===== config.mk =====
export PLATFORM = asap7
export DESIGN_NAME = tqvp_prism_aux
export DESIGN_NICKNAME = d
export VERILOG_FILES = /design/src/rtl/prism_aux_pkg.sv /design/src/rtl/prism_aux_counter.sv /design/src/rtl/tqvp_prism_aux.sv
export SDC_FILE = /design/constraint.sdc
export NUM_CORES = 1
export LEC_CHECK = 0
export BUFFER_PORTS_ARGS = -buffer_cell BUFx2_ASAP7_75t_R
export CAP_MARGIN = 30
export CORE_MARGIN = 1
export CORE_UTILIZATION = 61
export CORNER = BC
export CTS_CLUSTER_DIAMETER = 50
export DETAILED_ROUTE_END_ITERATION = 12
export GPL_ROUTABILITY_DRIVEN = 0
export PLACE_DENSITY = 0.83
export SYNTH_ARGS = -nofsm -noshare
export SYNTH_HDL_FRONTEND = slang
export SYNTH_SLANG_ARGS = --single-unit

===== constraint.sdc =====
# times in ps, capacitances in fF
create_clock -name clk -period 420 [get_ports clk]
set_input_delay 126 -clock clk [delete_from_list [all_inputs] [get_ports clk]]
set_output_delay 126 -clock clk [all_outputs]
set_load 1 [all_outputs]

===== src/rtl/prism_aux_pkg.sv =====
// Shared register map, bit positions and helpers for the PRISM auxiliary unit
// (countdown counters, variable-length shifter, sticky event flags).
package prism_aux_pkg;

  // TinyQV data_write_n encodings; only full-word writes reach registers.
  typedef enum logic [1:0] {
    BUS_WR_BYTE = 2'b00,
    BUS_WR_HALF = 2'b01,
    BUS_WR_WORD = 2'b10,
    BUS_WR_IDLE = 2'b11
  } bus_wr_e;

  localparam logic [5:0] ADDR_CTRL       = 6'h00;
  localparam logic [5:0] ADDR_STATUS     = 6'h04;
  localparam logic [5:0] ADDR_SHIFT_DATA = 6'h08;
  localparam logic [5:0] ADDR_SHIFT_LEN  = 6'h0C;

  localparam int ADDR_CNT_BASE = 'h10;
  localparam int CNT_STRIDE    = 8;
  localparam int PRELOAD_OFS   = 0;
  localparam int COUNT_OFS     = 4;

  localparam int CTRL_SHIFT_DIR      = 0;
  localparam int CTRL_AUTORELOAD_LSB = 8;
  localparam int CTRL_ZERO_IE_LSB    = 16;
  localparam int CTRL_DONE_IE        = 24;

  localparam int STAT_ZERO_LSB = 0;
  localparam int STAT_DONE     = 8;

  function automatic logic [5:0] cnt_addr(input int ch, input int ofs);
    return 6'(ADDR_CNT_BASE + ch * CNT_STRIDE + ofs);
  endfunction

  // A programmed length of 0, or one wider than the register, means full width.
  function automatic logic [5:0] eff_len(input logic [5:0] len, input int width);
    if (len == 6'd0 || int'(len) > width) return 6'(width);
    return len;
  endfunction

endpackage


===== src/rtl/prism_aux_counter.sv =====
// One countdown channel: preload and count registers, load/decrement with
// optional autoreload, and a single-cycle zero event on the 1 -> 0/reload step.
module prism_aux_counter
  import prism_aux_pkg::*;
#(
  parameter int CNT_W = 24
) (
  input  logic             clk,
  input  logic             rst_n,
  input  logic             exec,
  input  logic             load,
  input  logic             dec,
  input  logic             autoreload,
  input  logic             preload_we,
  input  logic             count_we,
  input  logic [CNT_W-1:0] wdata,
  output logic [CNT_W-1:0] preload,
  output logic [CNT_W-1:0] count,
  output logic             zero,
  output logic             zero_event
);

  logic dec_active;

  // A bus write to COUNT pre-empts the FSM strobes, including the event.
  assign dec_active = exec && !load && dec && !count_we;
  assign zero_event = dec_active && (count == CNT_W'(1));
  assign zero       = (count == '0);

  // NOTE: registers use non-blocking assignment so every channel samples the
  // same pre-edge values; blocking here would create order-dependent races.
  always_ff @(posedge clk) begin
    if (!rst_n) begin
      preload <= '0;
      count   <= '0;
    end else begin
      if (preload_we) preload <= wdata;

      if (count_we) begin
        count <= wdata;
      end else if (exec && load) begin
        count <= preload;
      end else if (dec_active) begin
        if (count > CNT_W'(1)) begin
          count <= count - CNT_W'(1);
        end else if (count == CNT_W'(1)) begin
          count <= autoreload ? preload : '0;
        end
      end
    end
  end

endmodule


===== src/rtl/tqvp_prism_aux.sv =====
// PRISM auxiliary unit: CHANNELS countdown counters, a bidirectional shifter
// of programmable length and sticky interrupt flags on the TinyQV bus.
// Optional feature macro: PRISM_AUX_AUTORELOAD_EN (per-channel autoreload).
module tqvp_prism_aux
  import prism_aux_pkg::*;
#(
  parameter int CHANNELS = 2,
  parameter int CNT_W    = 24,
  parameter int SHIFT_W  = 8
) (
  input  logic                clk,
  input  logic                rst_n,
  input  logic [5:0]          address,
  input  logic [31:0]         data_in,
  input  logic [1:0]          data_write_n,
  input  logic [1:0]          data_read_n,
  output logic [31:0]         data_out,
  output logic                data_ready,
  output logic                user_interrupt,
  input  logic                exec,
  input  logic [CHANNELS-1:0] cnt_load,
  input  logic [CHANNELS-1:0] cnt_dec,
  input  logic                shift_en,
  input  logic                shift_in,
  output logic [CHANNELS-1:0] cnt_zero,
  output logic                shift_out,
  output logic                shift_done
);

  // Reads have no side effects, and not every data_in bit maps to a register.
  logic unused_ok;
  assign unused_ok  = &{1'b0, data_read_n, data_in};
  assign data_ready = 1'b1;

  logic wr_en, ctrl_we, status_we, sdata_we, slen_we;
  logic [CHANNELS-1:0] preload_we, count_we;

  assign wr_en     = (bus_wr_e'(data_write_n) == BUS_WR_WORD);
  assign ctrl_we   = wr_en && (address == ADDR_CTRL);
  assign status_we = wr_en && (address == ADDR_STATUS);
  assign sdata_we  = wr_en && (address == ADDR_SHIFT_DATA);
  assign slen_we   = wr_en && (address == ADDR_SHIFT_LEN);

  // NOTE: every combinational output gets a default before the loop so no
  // path leaves it unassigned, which would otherwise infer a latch.
  always_comb begin
    preload_we = '0;
    count_we   = '0;
    for (int ch = 0; ch < CHANNELS; ch++) begin
      preload_we[ch] = wr_en && (address == cnt_addr(ch, PRELOAD_OFS));
      count_we[ch]   = wr_en && (address == cnt_addr(ch, COUNT_OFS));
    end
  end

  logic                ctrl_dir, ctrl_done_ie;
  logic [CHANNELS-1:0] ctrl_zero_ie, ctrl_autoreload;

  always_ff @(posedge clk) begin
    if (!rst_n) begin
      ctrl_dir     <= 1'b0;
      ctrl_zero_ie <= '0;
      ctrl_done_ie <= 1'b0;
    end else if (ctrl_we) begin
      ctrl_dir     <= data_in[CTRL_SHIFT_DIR];
      ctrl_zero_ie <= data_in[CTRL_ZERO_IE_LSB +: CHANNELS];
      ctrl_done_ie <= data_in[CTRL_DONE_IE];
    end
  end

`ifdef PRISM_AUX_AUTORELOAD_EN
  always_ff @(posedge clk) begin
    if (!rst_n) begin
      ctrl_autoreload <= '0;
    end else if (ctrl_we) begin
      ctrl_autoreload <= data_in[CTRL_AUTORELOAD_LSB +: CHANNELS];
    end
  end
`else
  assign ctrl_autoreload = '0;
`endif

  logic [CNT_W-1:0]    preload_q [CHANNELS];
  logic [CNT_W-1:0]    count_q   [CHANNELS];
  logic [CHANNELS-1:0] zero_event;

  for (genvar ch = 0; ch < CHANNELS; ch++) begin : g_cnt
    prism_aux_counter #(.CNT_W(CNT_W)) u_cnt (
      .clk        (clk),
      .rst_n      (rst_n),
      .exec       (exec),
      .load       (cnt_load[ch]),
      .dec        (cnt_dec[ch]),
      .autoreload (ctrl_autoreload[ch]),
      .preload_we (preload_we[ch]),
      .count_we   (count_we[ch]),
      .wdata      (data_in[CNT_W-1:0]),
      .preload    (preload_q[ch]),
      .count      (count_q[ch]),
      .zero       (cnt_zero[ch]),
      .zero_event (zero_event[ch])
    );
  end

  logic [5:0]         shift_len, shift_l, new_l, bit_cnt, bit_next;
  logic [SHIFT_W-1:0] sr, l_mask, new_mask, msb_bit, sr_shifted;
  logic               shift_fire, frame_end, done_event;

  assign shift_l  = eff_len(shift_len, SHIFT_W);
  assign new_l    = eff_len(data_in[5:0], SHIFT_W);
  assign l_mask   = ~({SHIFT_W{1'b1}} << shift_l);
  assign new_mask = ~({SHIFT_W{1'b1}} << new_l);
  assign msb_bit  = l_mask ^ (l_mask >> 1);

  // Active bits sit in sr[L-1:0]; the rest stay zero so both directions
  // only need the L mask and the one-hot of bit L-1.
  assign sr_shifted = ctrl_dir ? ((sr >> 1) | (shift_in ? msb_bit : '0))
                               : (((sr << 1) | SHIFT_W'(shift_in)) & l_mask);

  assign shift_fire = exec && shift_en && !sdata_we && !slen_we;
  assign bit_next   = bit_cnt + 6'd1;
  assign frame_end  = (bit_next == shift_l);
  assign done_event = shift_fire && frame_end;
  assign shift_out  = ctrl_dir ? sr[0] : |(sr & msb_bit);

  always_ff @(posedge clk) begin
    if (!rst_n) begin
      sr         <= '0;
      shift_len  <= '0;
      bit_cnt    <= '0;
      shift_done <= 1'b0;
    end else if (sdata_we) begin
      sr         <= data_in[SHIFT_W-1:0] & l_mask;
      bit_cnt    <= '0;
      shift_done <= 1'b0;
    end else if (slen_we) begin
      shift_len <= data_in[5:0];
      sr        <= sr & new_mask;
      bit_cnt   <= '0;
    end else if (shift_fire) begin
      sr         <= sr_shifted;
      bit_cnt    <= frame_end ? 6'd0 : bit_next;
      shift_done <= frame_end;
    end
  end

  logic [CHANNELS-1:0] zero_flag, zero_clr;
  logic                done_flag, done_clr;

  assign zero_clr = status_we ? data_in[STAT_ZERO_LSB +: CHANNELS] : '0;
  assign done_clr = status_we && data_in[STAT_DONE];

  // A new event wins over a same-cycle write-1-to-clear.
  always_ff @(posedge clk) begin
    if (!rst_n) begin
      zero_flag <= '0;
      done_flag <= 1'b0;
    end else begin
      zero_flag <= (zero_flag & ~zero_clr) | zero_event;
      done_flag <= (done_flag & ~done_clr) | done_event;
    end
  end

  assign user_interrupt = (|(zero_flag & ctrl_zero_ie)) | (done_flag & ctrl_done_ie);

  always_comb begin
    data_out = '0;
    case (address)
      ADDR_CTRL: begin
        data_out[CTRL_SHIFT_DIR]                    = ctrl_dir;
        data_out[CTRL_AUTORELOAD_LSB +: CHANNELS]   = ctrl_autoreload;
        data_out[CTRL_ZERO_IE_LSB +: CHANNELS]      = ctrl_zero_ie;
        data_out[CTRL_DONE_IE]                      = ctrl_done_ie;
      end
      ADDR_STATUS: begin
        data_out[STAT_ZERO_LSB +: CHANNELS] = zero_flag;
        data_out[STAT_DONE]                 = done_flag;
      end
      ADDR_SHIFT_DATA: data_out[SHIFT_W-1:0] = sr;
      ADDR_SHIFT_LEN:  data_out[5:0]         = shift_len;
      default: begin
        for (int ch = 0; ch < CHANNELS; ch++) begin
          if (address == cnt_addr(ch, PRELOAD_OFS)) data_out[CNT_W-1:0] = preload_q[ch];
          if (address == cnt_addr(ch, COUNT_OFS))   data_out[CNT_W-1:0] = count_q[ch];
        end
      end
    endcase
  end

endmodule


===== asap7_excerpts/config.mk =====
# From asap7/config.mk (excerpt)
# A value set with ?= is a default, which the design's own settings replace.
export DONT_USE_CELLS          = *x1p*_ASAP7* *xp*_ASAP7*
export DONT_USE_CELLS          += SDF* ICG*
export PLACE_DENSITY ?= 0.60
export MIN_ROUTING_LAYER       ?= M2
export MIN_CLK_ROUTING_LAYER   ?= M4
export MAX_ROUTING_LAYER       ?= M7

===== asap7_excerpts/tech.lef =====
# From asap7/lef/asap7_tech_1x_201209.lef (excerpt)
LAYER M1
  TYPE ROUTING ;
  DIRECTION VERTICAL ;
  PITCH 0.036 ;
  WIDTH 0.018 ;
END M1
LAYER M2
  TYPE ROUTING ;
  DIRECTION HORIZONTAL ;
  WIDTH 0.018 ;
  PITCH 0.045 0.036 ;
END M2
LAYER M3
  TYPE ROUTING ;
  DIRECTION VERTICAL ;
  PITCH 0.036 ;
  WIDTH 0.018 ;
END M3
LAYER M4
  TYPE ROUTING ;
  DIRECTION HORIZONTAL ;
  PITCH 0.048 ;
  WIDTH 0.024 ;
END M4
LAYER M5
  TYPE ROUTING ;
  DIRECTION VERTICAL ;
  PITCH 0.048 ;
  WIDTH 0.024 ;
END M5
LAYER M6
  TYPE ROUTING ;
  DIRECTION HORIZONTAL ;
  PITCH 0.064 ;
  WIDTH 0.032 ;
END M6
LAYER M7
  TYPE ROUTING ;
  DIRECTION VERTICAL ;
  PITCH 0.064 ;
  WIDTH 0.032 ;
  TYPE ROUTING ;
  DIRECTION VERTICAL ;
END M7
# From asap7/lef/asap7sc7p5t_28_R_1x_220121a.lef (excerpt)
SITE asap7sc7p5t
  CLASS CORE ;
  SIZE 0.054 BY 0.270 ;
END asap7sc7p5t

===== asap7_excerpts/setRC.tcl =====
# From asap7/setRC.tcl (excerpt)
# Resistance in kohm and capacitance in fF, per um of wire. Final timing uses extracted values instead.
set_layer_rc -layer M2 -resistance 4.62311E-02 -capacitance 1.84542E-01
set_layer_rc -layer M3 -resistance 3.63251E-02 -capacitance 1.53955E-01
set_layer_rc -layer M4 -resistance 2.03083E-02 -capacitance 1.89434E-01
set_layer_rc -layer M5 -resistance 1.93005E-02 -capacitance 1.71593E-01
set_layer_rc -layer M6 -resistance 1.18619E-02 -capacitance 1.76146E-01
set_layer_rc -layer M7 -resistance 1.25311E-02 -capacitance 1.47030E-01
set_wire_rc -signal -resistance 3.23151E-02 -capacitance 1.73323E-01
set_wire_rc -clock -resistance 5.13971E-02 -capacitance 1.44549E-01

===== asap7_excerpts/cells.lib =====
/* Excerpt of the cell library that the flow read, with its values unchanged. It holds, for a
   selection of cell families, the type with the most total area after synthesis (run 1). It also
   covers part of the worst setup path after layout (run 1). Some of that path's arcs have their
   delay table, with only the index points near the path's slews and loads. Where several tables fit
   an arc's edges, the slowest sets its delay; tables that set no delay on this path are left out.
   Further tables are examples, with their first few index points only. All files have the units and
   conditions of the first. Other cells, attributes and tables are omitted. */
/* asap7/lib/NLDM/asap7sc7p5t_AO_RVT_FF_nldm_211120.lib.gz */
library (asap7sc7p5t_AO_RVT_FF_nldm_211120) {
  delay_model : table_lookup;
  capacitive_load_unit (1,ff);
  leakage_power_unit : "1pW";
  time_unit : "1ps";
  voltage_unit : "1V";
  nom_temperature : 0;
  nom_voltage : 0.77;
  operating_conditions (PVT_0P77V_0C) {
    process : 1;
    temperature : 0;
    voltage : 0.77;
  }
  cell (AO221x1_ASAP7_75t_R) {
    area : 0.1458;
    leakage_power () {
      value : 77.6341;
    }
    pin (Y) {
      direction : output;
      function : "(A1 * A2) + (B1 * B2) + (C)";
    }
    pin (A1) {
      direction : input;
      capacitance : 0.524398;
    }
    pin (A2) {
      direction : input;
      capacitance : 0.490212;
    }
    pin (B1) {
      direction : input;
      capacitance : 0.570435;
    }
    pin (B2) {
      direction : input;
      capacitance : 0.537586;
    }
    pin (C) {
      direction : input;
      capacitance : 0.534412;
    }
  }
}
/* asap7/lib/NLDM/asap7sc7p5t_INVBUF_RVT_FF_nldm_220122.lib.gz */
library (asap7sc7p5t_INVBUF_RVT_FF_nldm_211120) {
  lu_table_template (delay_template_7x7_x1) {
    variable_1 : input_net_transition;
    variable_2 : total_output_net_capacitance;
  }
  cell (BUFx2_ASAP7_75t_R) {
    area : 0.0729;
    pin (Y) {
      direction : output;
      function : "A";
      timing () {
        related_pin : "A";
        timing_sense : positive_unate;
        timing_type : combinational;
        cell_fall (delay_template_7x7_x1) {
          index_1 ("5, 10, 20");
          index_2 ("1.44, 2.88, 5.76, 11.52");
          values ( \
            "13.3951, 15.6055, 19.421, 26.363", \
            "15.033, 17.2451, 21.0313, 27.9712", \
            "18.1586, 20.3794, 24.1683, 31.066" \
          );
        }
      }
    }
    pin (A) {
      direction : input;
      capacitance : 0.577042;
    }
  }
  cell (BUFx6f_ASAP7_75t_R) {
    area : 0.1458;
    pin (Y) {
      direction : output;
      function : "A";
      timing () {
        related_pin : "A";
        timing_sense : positive_unate;
        timing_type : combinational;
        cell_rise (delay_template_7x7_x1) {
          index_1 ("20, 40");
          index_2 ("5.76, 11.52, 23.04");
          values ( \
            "17.0001, 19.9247, 25.3504", \
            "20.5212, 23.5191, 28.9429" \
          );
        }
      }
    }
    pin (A) {
      direction : input;
      capacitance : 1.33316;
    }
  }
  cell (INVx1_ASAP7_75t_R) {
    area : 0.04374;
    pin (Y) {
      direction : output;
      function : "!A";
      timing () {
        related_pin : "A";
        timing_sense : negative_unate;
        timing_type : combinational;
        cell_rise (delay_template_7x7_x1) {
          index_1 ("10, 20");
          index_2 ("2.88, 5.76, 11.52");
          values ( \
            "12.5882, 20.1878, 35.2695", \
            "16.0743, 23.6779, 38.7117" \
          );
        }
      }
    }
    pin (A) {
      direction : input;
      capacitance : 0.683716;
    }
  }
}
/* asap7/lib/NLDM/asap7sc7p5t_OA_RVT_FF_nldm_211120.lib.gz */
library (asap7sc7p5t_OA_RVT_FF_nldm_211120) {
  lu_table_template (delay_template_7x7_x1) {
    variable_1 : input_net_transition;
    variable_2 : total_output_net_capacitance;
  }
  power_lut_template (power_template_7x7_x1) {
    variable_1 : input_transition_time;
    variable_2 : total_output_net_capacitance;
  }
  cell (OA211x2_ASAP7_75t_R) {
    area : 0.11664;
    leakage_power () {
      value : 109.87;
    }
    pin (Y) {
      direction : output;
      function : "(A1 * B * C) + (A2 * B * C)";
      internal_power () {
        related_pin : "C";
        when : "(!A1 * A2 * B)";
        rise_power (power_template_7x7_x1) {
          index_1 ("5, 10, 20");
          index_2 ("1.44, 2.88");
          values ( \
            "0.241871, 0.248194", \
            "0.239628, 0.245737", \
            "0.236844, 0.242005" \
          );
        }
      }
    }
    pin (A1) {
      direction : input;
      capacitance : 0.541166;
    }
    pin (A2) {
      direction : input;
      capacitance : 0.570419;
    }
    pin (B) {
      direction : input;
      capacitance : 0.437017;
    }
    pin (C) {
      direction : input;
      capacitance : 0.447261;
    }
  }
  cell (OAI22x1_ASAP7_75t_R) {
    area : 0.1458;
    pin (Y) {
      direction : output;
      function : "(!A1 * !A2) + (!B1 * !B2)";
      timing () {
        related_pin : "B1";
        timing_sense : negative_unate;
        timing_type : combinational;
        when : "(A1 * !A2 * !B2)";
        cell_fall (delay_template_7x7_x1) {
          index_1 ("10, 20, 40");
          index_2 ("0.72, 1.44, 2.88, 5.76");
          values ( \
            "8.48095, 9.97192, 12.9081, 18.6677", \
            "10.0124, 11.6986, 14.8424, 20.7056", \
            "12.1922, 14.174, 17.8559, 24.3908" \
          );
        }
      }
    }
    pin (A1) {
      direction : input;
      capacitance : 1.19764;
    }
    pin (A2) {
      direction : input;
      capacitance : 1.33519;
    }
    pin (B1) {
      direction : input;
      capacitance : 1.10439;
    }
    pin (B2) {
      direction : input;
      capacitance : 1.24926;
    }
  }
}
/* asap7/lib/NLDM/asap7sc7p5t_SIMPLE_RVT_FF_nldm_211120.lib.gz */
library (asap7sc7p5t_SIMPLE_RVT_FF_nldm_250407) {
  lu_table_template (delay_template_7x7) {
    variable_1 : input_net_transition;
    variable_2 : total_output_net_capacitance;
  }
  cell (NAND2x1_ASAP7_75t_R) {
    area : 0.08748;
    cell_leakage_power : 73.0228;
    leakage_power () {
      value : 73.0228;
    }
    pin (Y) {
      direction : output;
      function : "(!A) + (!B)";
      timing () {
        related_pin : "B";
        timing_sense : negative_unate;
        timing_type : combinational;
        cell_rise (delay_template_7x7) {
          index_1 ("20, 40");
          index_2 ("1.44, 2.88, 5.76");
          values ( \
            "12.84, 17.2648, 25.0184", \
            "16.99, 22.7989, 31.8865" \
          );
        }
      }
    }
    pin (A) {
      direction : input;
      capacitance : 1.07898;
    }
    pin (B) {
      direction : input;
      capacitance : 1.08055;
    }
  }
  cell (NOR3x1_ASAP7_75t_R) {
    area : 0.16038;
    pin (Y) {
      direction : output;
      function : "(!A * !B * !C)";
      timing () {
        related_pin : "A";
        timing_sense : negative_unate;
        timing_type : combinational;
        cell_fall (delay_template_7x7) {
          index_1 ("20, 40");
          index_2 ("2.88, 5.76");
          values ( \
            "16.6124, 23.555", \
            "21.1635, 29.624" \
          );
        }
      }
    }
    pin (A) {
      direction : input;
      capacitance : 1.43523;
    }
    pin (B) {
      direction : input;
      capacitance : 1.39649;
    }
    pin (C) {
      direction : input;
      capacitance : 1.3572;
    }
  }
  cell (OR4x1_ASAP7_75t_R) {
    area : 0.10206;
    pin (Y) {
      direction : output;
      function : "(A) + (B) + (C) + (D)";
      timing () {
        related_pin : "C";
        timing_sense : positive_unate;
        timing_type : combinational;
        cell_fall (delay_template_7x7) {
          index_1 ("5, 10, 20");
          index_2 ("1.44, 2.88");
          values ( \
            "27.8934, 32.5978", \
            "28.7735, 33.4832", \
            "30.5369, 35.2469" \
          );
        }
      }
    }
    pin (A) {
      direction : input;
      capacitance : 0.65693;
    }
    pin (B) {
      direction : input;
      capacitance : 0.613645;
    }
    pin (C) {
      direction : input;
      capacitance : 0.612334;
    }
    pin (D) {
      direction : input;
      capacitance : 0.630443;
    }
  }
  cell (XNOR2x2_ASAP7_75t_R) {
    area : 0.16038;
    cell_leakage_power : 154.365;
    leakage_power () {
      value : 154.365;
    }
    pin (Y) {
      direction : output;
      function : "(A * B) + (!A * !B)";
    }
    pin (A) {
      direction : input;
      capacitance : 1.08224;
    }
    pin (B) {
      direction : input;
      capacitance : 1.01434;
    }
  }
}
/* asap7/lib/NLDM/asap7sc7p5t_SEQ_RVT_FF_nldm_220123.lib */
library (asap7sc7p5t_SEQ_RVT_FF_nldm_220123) {
  power_lut_template (passive_power_template_7x1) {
    variable_1 : input_transition_time;
  }
  cell (DFFHQNx1_ASAP7_75t_R) {
    area : 0.2916;
    leakage_power () {
      value : 150.698;
    }
    pin (QN) {
      direction : output;
      function : "IQN";
    }
    pin (CLK) {
      direction : input;
      capacitance : 0.52201;
      internal_power () {
        when : "(!D * !QN)";
        fall_power (passive_power_template_7x1) {
          index_1 ("5, 10, 20");
          values ( \
            "0.729938, 0.724046, 0.718802" \
          );
        }
      }
    }
    pin (D) {
      direction : input;
      capacitance : 0.62135;
    }
    ff (IQN,IQNN) {
      clocked_on : "CLK";
      next_state : "!D";
    }
  }
}

=== The excerpt's cells in the synthesized netlist (run 1) ===
{| class="wikitable"
|+ Instances and area
! cell type !! count !! area of all instances (µm²)
|-
| DFFHQNx1 || 124 || 36.158
|-
| OA211x2 || 113 || 13.180
|-
| NAND2x1 || 85 || 7.436
|-
| AO221x1 || 47 || 6.853
|-
| XNOR2x2 || 36 || 5.774
|-
| BUFx2 || 79 || 5.759
|-
| INVx1 || 120 || 5.249
|-
| OR4x1 || 14 || 1.429
|-
| BUFx6f || 4 || 0.583
|-
| OAI22x1 || 4 || 0.583
|-
| NOR3x1 || 2 || 0.321
|-
| types not in the excerpt (32) || 353 || 38.550
|-
| all cells || 981 || 121.874
|}

=== Slew, load and delay along the final worst setup path (run 1) ===
With extracted wires. A load is pins plus wire; the timer also models wire resistance, so a delay can differ from the table's value at that load.

* Path type: input to output
* Input arrival: 126.0 ps

{| class="wikitable"
|+ Arc by arc
! cell type !! pins !! transitions !! input wire delay (ps) !! input transition (ps) !! fanout !! load (fF) !! cell delay (ps) !! output arrival (ps)
|-
| BUFx2 || A->Y || fall->fall || 0.1 || 0.2 || 5 || 4.28 || 15.5 || 141.5
|-
| INVx1 || A->Y || fall->rise || 0.7 || 15.0 || 5 || 5.04 || 19.9 || 162.1
|-
| NOR3x1 || A->Y || rise->fall || 0.3 || 33.6 || 3 || 3.28 || 20.7 || 183.1
|-
| NAND2x1 || B->Y || fall->rise || 0.3 || 26.4 || 2 || 2.01 || 16.0 || 199.4
|-
| BUFx6f || A->Y || rise->rise || 0.1 || 21.0 || 19 || 21.49 || 22.3 || 221.7
|-
| OAI22x1 || B1->Y || rise->fall || 4.1 || 30.3 || 1 || 1.56 || 13.2 || 239.0
|-
| OR4x1 || C->Y || fall->fall || 0.3 || 17.8 || 1 || 1.44 || 30.0 || 269.4
|-
| BUFx2 || A->Y || fall->fall || 0.3 || 14.0 || 1 || 1.10 || 15.7 || 285.4
|}

* Arrival: 285.5 ps
* Data required time: 294.0 ps
* Path slack: 8.5 ps

==> results of run 1 <==
cell usage after synthesis, drive strengths merged (27+ instances only):
cell type	count
NAND2	86
BUF	92
XNOR2	36
AND2	28
AO221	47
INV	121
AND3	47
AND4	29
DFFHQN	124
OA211	113
OA222	27
AO32	36
worst register-to-register path, delay by kind of cell (launching register included):
kind,cells,stage delay [ps]
AO/OA/AOI/OAI,3,75
flip-flops,1,53
AND/OR/NAND/NOR,3,151
power by group through the flow:
stage | logic (mW) | registers (mW) | clock network (mW)
CTS | 1.33 | 0.691 | 0.558
global route | 1.38 | 0.699 | 0.575
detailed placement | 1.32 | 0.704 | 0
finish | 1.34 | 0.695 | 0.560
global placement | 1.31 | 0.703 | 0
floorplan | 1.31 | 0.669 | 0
flip-flops by register name, indices dropped and copies added, names as in the netlist, 2 cells and up:
signal and cells:
bit_cnt 6, ctrl_zero_ie 2, g_cnt.u_cnt.count 48, g_cnt.u_cnt.preload 48, shift_len 6, sr 8, zero_flag 2
cell families after synthesis:
kind of cell    synth area share
compound gates             0.339
xor+xnor                  0.0500
flops                      0.297
simple gates               0.211
other cells             0.000718
buf+inv                    0.102
area by class of cell:
type,instances,share of cell area
repair buffers,92,0.0557
tie cells,8,0.00267
clock inverters,6,0.00378
multi-input cells,642,0.558
well taps,104,0.0231
clock buffers,25,0.0404
inverters,121,0.0406
flip-flops and latches,124,0.276
layout by cell type, fill, tap and decap left out, drive strengths merged, types with 3 or more instances in the layout:
cell type / n
TIELO: 7
AND5: 7
OA211: 113
AO221: 47
AOI22: 4
OR4: 14
AND3: 47
AND2: 28
OAI22: 4
OA22: 8
OA222: 27
OR5: 3
DFFHQN: 124
BUF: 117
XNOR2: 36
AOI21: 15
AO32: 36
AO22: 5
NOR2: 15
INV: 127
NAND2: 86
OR2: 15
OA21: 26
OAI21: 21
AND4: 29
OR3: 25
AO21: 21
final timing paths:
| check | start | end | slack [ps] |
|---|---|---|---|
| max | address[3] | data_out[0] | 9 |
| min | sr[5] | sr[5] | 51 |
| max reg2reg | g_cnt[1].u_cnt.count[0] | g_cnt[1].u_cnt.count[11] | 136 |
| min reg2reg | sr[5] | sr[5] | 51 |
layer usage:
| layer | routed length [um] | share of wire | track usage |
|---|---|---|---|
| M6 | 0 | 0 | 0 |
| M7 | 0 | 0 | 0 |
| M2 | 1050 | 0.35 | 0.341 |
| M5 | 76 | 0.026 | 0.0282 |
| M4 | 458 | 0.15 | 0.0365 |
| M3 | 1380 | 0.47 | 0.254 |
==> impl_metrics.toml, run 1 <==
[run_status]
status = "finished, final reports clean"

[floorplanning]
die_w_um = 16.1
coreArea_um2 = 198
pin_count = 89
fp-row-count = 52
dieArea_um2 = 260
initial_utilization = 0.616
die_h_um = 16.1

[drt]
drt_iter0_drc = 460
num_vias = 10200
postRouteWirelength_um = 2960
drc = 0
dr.pass1.iters = 4
viasPerCell = 9.09
route.detailed.wl_per_inst_um = 2.64
drtAntennaViolNets = 0

[setup_path]
max_stage_delay_ps = 30
critical_path_required_ps = 294
slowest_stage = "OR4x1"
cp.depth = 8
critPathLaunchType = "input pin"
crit_arrival_ps = 285
cp.buffers_inverters = 4
cp_common_cell = "BUFx2"
crit_chain = "BUFx2 > INVx1 > NOR3x1 > NAND2x1 > BUFx6f > OAI22x1 > OR4x1 > BUFx2"
crit_path_max_fanout = 19
worst_path_dominant_cell_family = "buffers and inverters"
r2r_cells = 6
crit_type = "in2out"
setup.worst_path.end_class = "primary output"

[power]
power_mw = 2.59
comb_power_share = 0.516
p_sw_frac = 0.333
p_leak_nw = 86.0
p_int_mw = 1.73
vdd_drop_max_uv = 6770
power_density_mw_per_mm2 = 19800
power.share.clock = 0.216
p_seq_frac = 0.268
switchingPower_uw = 864

[cells_and_area]
fillerInstances = 1056
nets = 1057
stdcell_area_um2 = 131
drive_above_1_share = 0.378
syn2layout_area_growth_pct = 7.57
antenna_cells = 0
final_core_util = 0.663
multiInputGateArea_um2 = 73.1
finalNonFillerCells = 1122
regArea_um2 = 36.2

[sta]
rsz0062_at_grt = "false"
skew_ps = 3.76
setup_violations = 0
layout_min_cycle_time_ps = 411
min_period_over_period = 0.980
maxSlewViolCount = 0
worst_slack_ps = 8.51
fin_setup_tns_ps = 0
hold_viol_final = 0
relSlewSlack = 0.445
holdWs_ps = 50.7
worst_pin_slew_ps = 178
fmax_mhz = 2430

[placed_design]
dpl.hpwl_um = 2090
pre_cts_ws_ps = 12.3
place_area_um2 = 125
dpl.cell_count = 1091
port-buffer-count = 71

[cts]
root_buffer = "BUFx4"
cts_setup_buffers = 0
clk_latency_ps = 63
cts_max_path_buffers = 2
clk_pin_slew_worst_paths_ps = 11
tritoncts = "done"
htreeDepth = 4
hold_buffers = 0
ctsResizeCount = 0
cts-buffers-inserted = 17
clock_sinks = 124

[job]
maxCapViolCount = 0

[yosys]
yosys_warnings = 1
synth.distinct_cells = 43
ys_seq_area_frac = 0.297
synth_top_cell_by_area = "DFFHQNx1"
syn_inst = 981
netlist_area_um2 = 122
async_reset_ff_frac = 0
ys_ff_latch = 124
synthFlopType = "DFFHQNx1"
synth_top_area_frac = 0.297
synthTopCellsByArea = "DFFHQNx1, OA211x2, NAND2x1"
postSynthAreaPerCell_um2 = 0.124

[global_route]
grt_max_degree = 110
grt_overflow = 0
grt_first_pass_wirelength_um = 4540
track_usage = 0.135
first_global_vias = 8649

[hold_path]
holdPathStages = 1
hold_path_class = "reg2reg"
Note: power is estimated with default switching activity, not from simulation.
==> inputs of run 2 (changes only) <==
- CORE_UTILIZATION: 61 -> 50
- PLACE_DENSITY: 0.83 -> 0.71
==> impl_metrics.toml, run 2 (synthesis results as in run 1) <==
[run_status]
status = "finished, final reports clean"

[cells_and_area]
syn2layout_area_growth_pct = 7.75
nets = 1060
antenna_cells = 0
finalNonFillerCells = 1134
final_cell_mix = "DFFHQNx1, INVx1, OA211x2, NAND2x1, BUFx2"
drive_above_1_share = 0.379
reg_top3 = "g_cnt.u_cnt.count x48, g_cnt.u_cnt.preload x48, sr x8"
layout_commonest_cell = "DFFHQNx1"

[cts]
htreeDepth = 4
cts_setup_buffers = 0
clk_latency_ps = 64
cts_max_path_buffers = 2
cts-buffers-inserted = 17
clock_sinks = 124
hold_buffers = 0
clk_pin_slew_worst_paths_ps = 11
tritoncts = "done"
root_buffer = "BUFx4"
ctsResizeCount = 0

[floorplanning]
dieArea_um2 = 310
die_h_um = 17.6
coreArea_um2 = 239
fp-row-count = 57
initial_utilization = 0.509
die_w_um = 17.6
pin_count = 89

[setup_path]
critical_path_required_ps = 294
crit_chain = "BUFx2 > OR3x1 > OR4x1 > BUFx6f > OA222x2 > OAI21x1 > BUFx2"
r2r_cells = 6
crit_type = "in2out"
rr_endpoint = "g_cnt[1].u_cnt.count[5]"
reg2reg_from = "g_cnt[1].u_cnt.count[0]"
slowest_stage = "OR4x1"
crit_arrival_ps = 289
startpoint = "address[1]"
cp_common_cell = "BUFx2"
critPathLaunchType = "input pin"
setup.worst_path.end_class = "primary output"
reg2reg_slack_ps = 143
crit_path_max_fanout = 18
max_stage_delay_ps = 44

[drt]
dr.pass1.iters = 4
drtAntennaViolNets = 0
route.detailed.wl_per_inst_um = 2.73
viasPerCell = 8.90
postRouteWirelength_um = 3090
drc = 0
drt_iter0_drc = 415
num_vias = 10100

[global_route]
grt_max_degree = 70
first_global_vias = 8558
track_usage = 0.118
grt_first_pass_wirelength_um = 4600
grt_overflow = 0

[hold_path]
hold_path_class = "reg2reg"
hold_start = "sr[5]"
holdPathStages = 1
min_to = "sr[5]"

[sta]
rsz0062_at_grt = "false"
fmax_mhz = 2410
setup_violations = 0
maxSlewViolCount = 0
hold_viol_final = 0
fin_setup_tns_ps = 0
min_period_over_period = 0.989
skew_ps = 5.42
layout_min_cycle_time_ps = 415
worst_pin_slew_ps = 93.6
relSlewSlack = 0.708

[power]
power.share.clock = 0.206
p_sw_frac = 0.338
p_int_mw = 1.69
power_density_mw_per_mm2 = 19500
switchingPower_uw = 867
vdd_drop_max_uv = 6240
p_leak_nw = 86.0
p_seq_frac = 0.270
comb_power_share = 0.523

[placed_design]
port-buffer-count = 71
dpl.hpwl_um = 2190
dpl.cell_count = 1104

[job]
maxCapViolCount = 0
[run 2: changes by cell type in the layout (fill, tap and decap cells not counted), sizes merged]
cell,delta
INV,+1
BUF,+1
[run 2: power groups by stage]
stage                     Clock [mW]  Sequential [mW]  Combinational [mW]
after floorplan                    0            0.669                1.31
after global placement             0            0.704                1.32
after detailed placement           0            0.704                1.33
after CTS                      0.527            0.690                1.33
after global routing           0.541            0.698                1.39
final                          0.529            0.692                1.34
[run 2: worst max-delay path by stage]
stage / slack (ps) / cells past startpoint / to
detailed placement: 9 / 7 / data_out[1]
finish: 5 / 7 / data_out[12]
global placement: 9 / 7 / data_out[1]
global route: 2 / 7 / data_out[1]
floorplan: 34 / 6 / data_out[10]
CTS: 9 / 7 / data_out[1]
[run 2: layout make-up]
cell class	instances	area, um2
repair buffers	95	7.68
clock buffers	23	4.74
clock inverters	7	0.598
tie cells	8	0.350
well taps	114	3.32
inverters	121	5.32
multi-input cells	642	73.1
fillers	1229	108
flip-flops and latches	124	36.2
[run 2: per-layer routing]
metal	GRT usage	vias up	wire, um
M2	0.297	5469	1170
M4	0.0349	100	414
M7	0	-	0
M3	0.221	826	1430
M5	0.0262	2	80
M6	0	0	1
M1	-	3696	-
[run 2: per-stage QoR]
step | util | instance area (um2) | hold WS, ps | worst slack, ps | total power [mW]
after global routing | 0.549 | 131 | 51.1 | 2.31 | 2.63
after detailed placement | 0.526 | 126 | 48.2 | 8.74 | 2.03
after CTS | 0.549 | 131 | 48.8 | 8.72 | 2.55
final | 0.549 | 131 | 49.3 | 4.77 | 2.56
after global placement | 0.526 | 126 | 48.5 | 9.26 | 2.02
after floorplan | - | 122 | 44.8 | 34.1 | 1.98
[run 2: critical path, delay by kind of cell]
kind / cells / cell delay, ps
buf+inv: 3 / 52
simple gates: 2 / 73
compound gates: 2 / 32
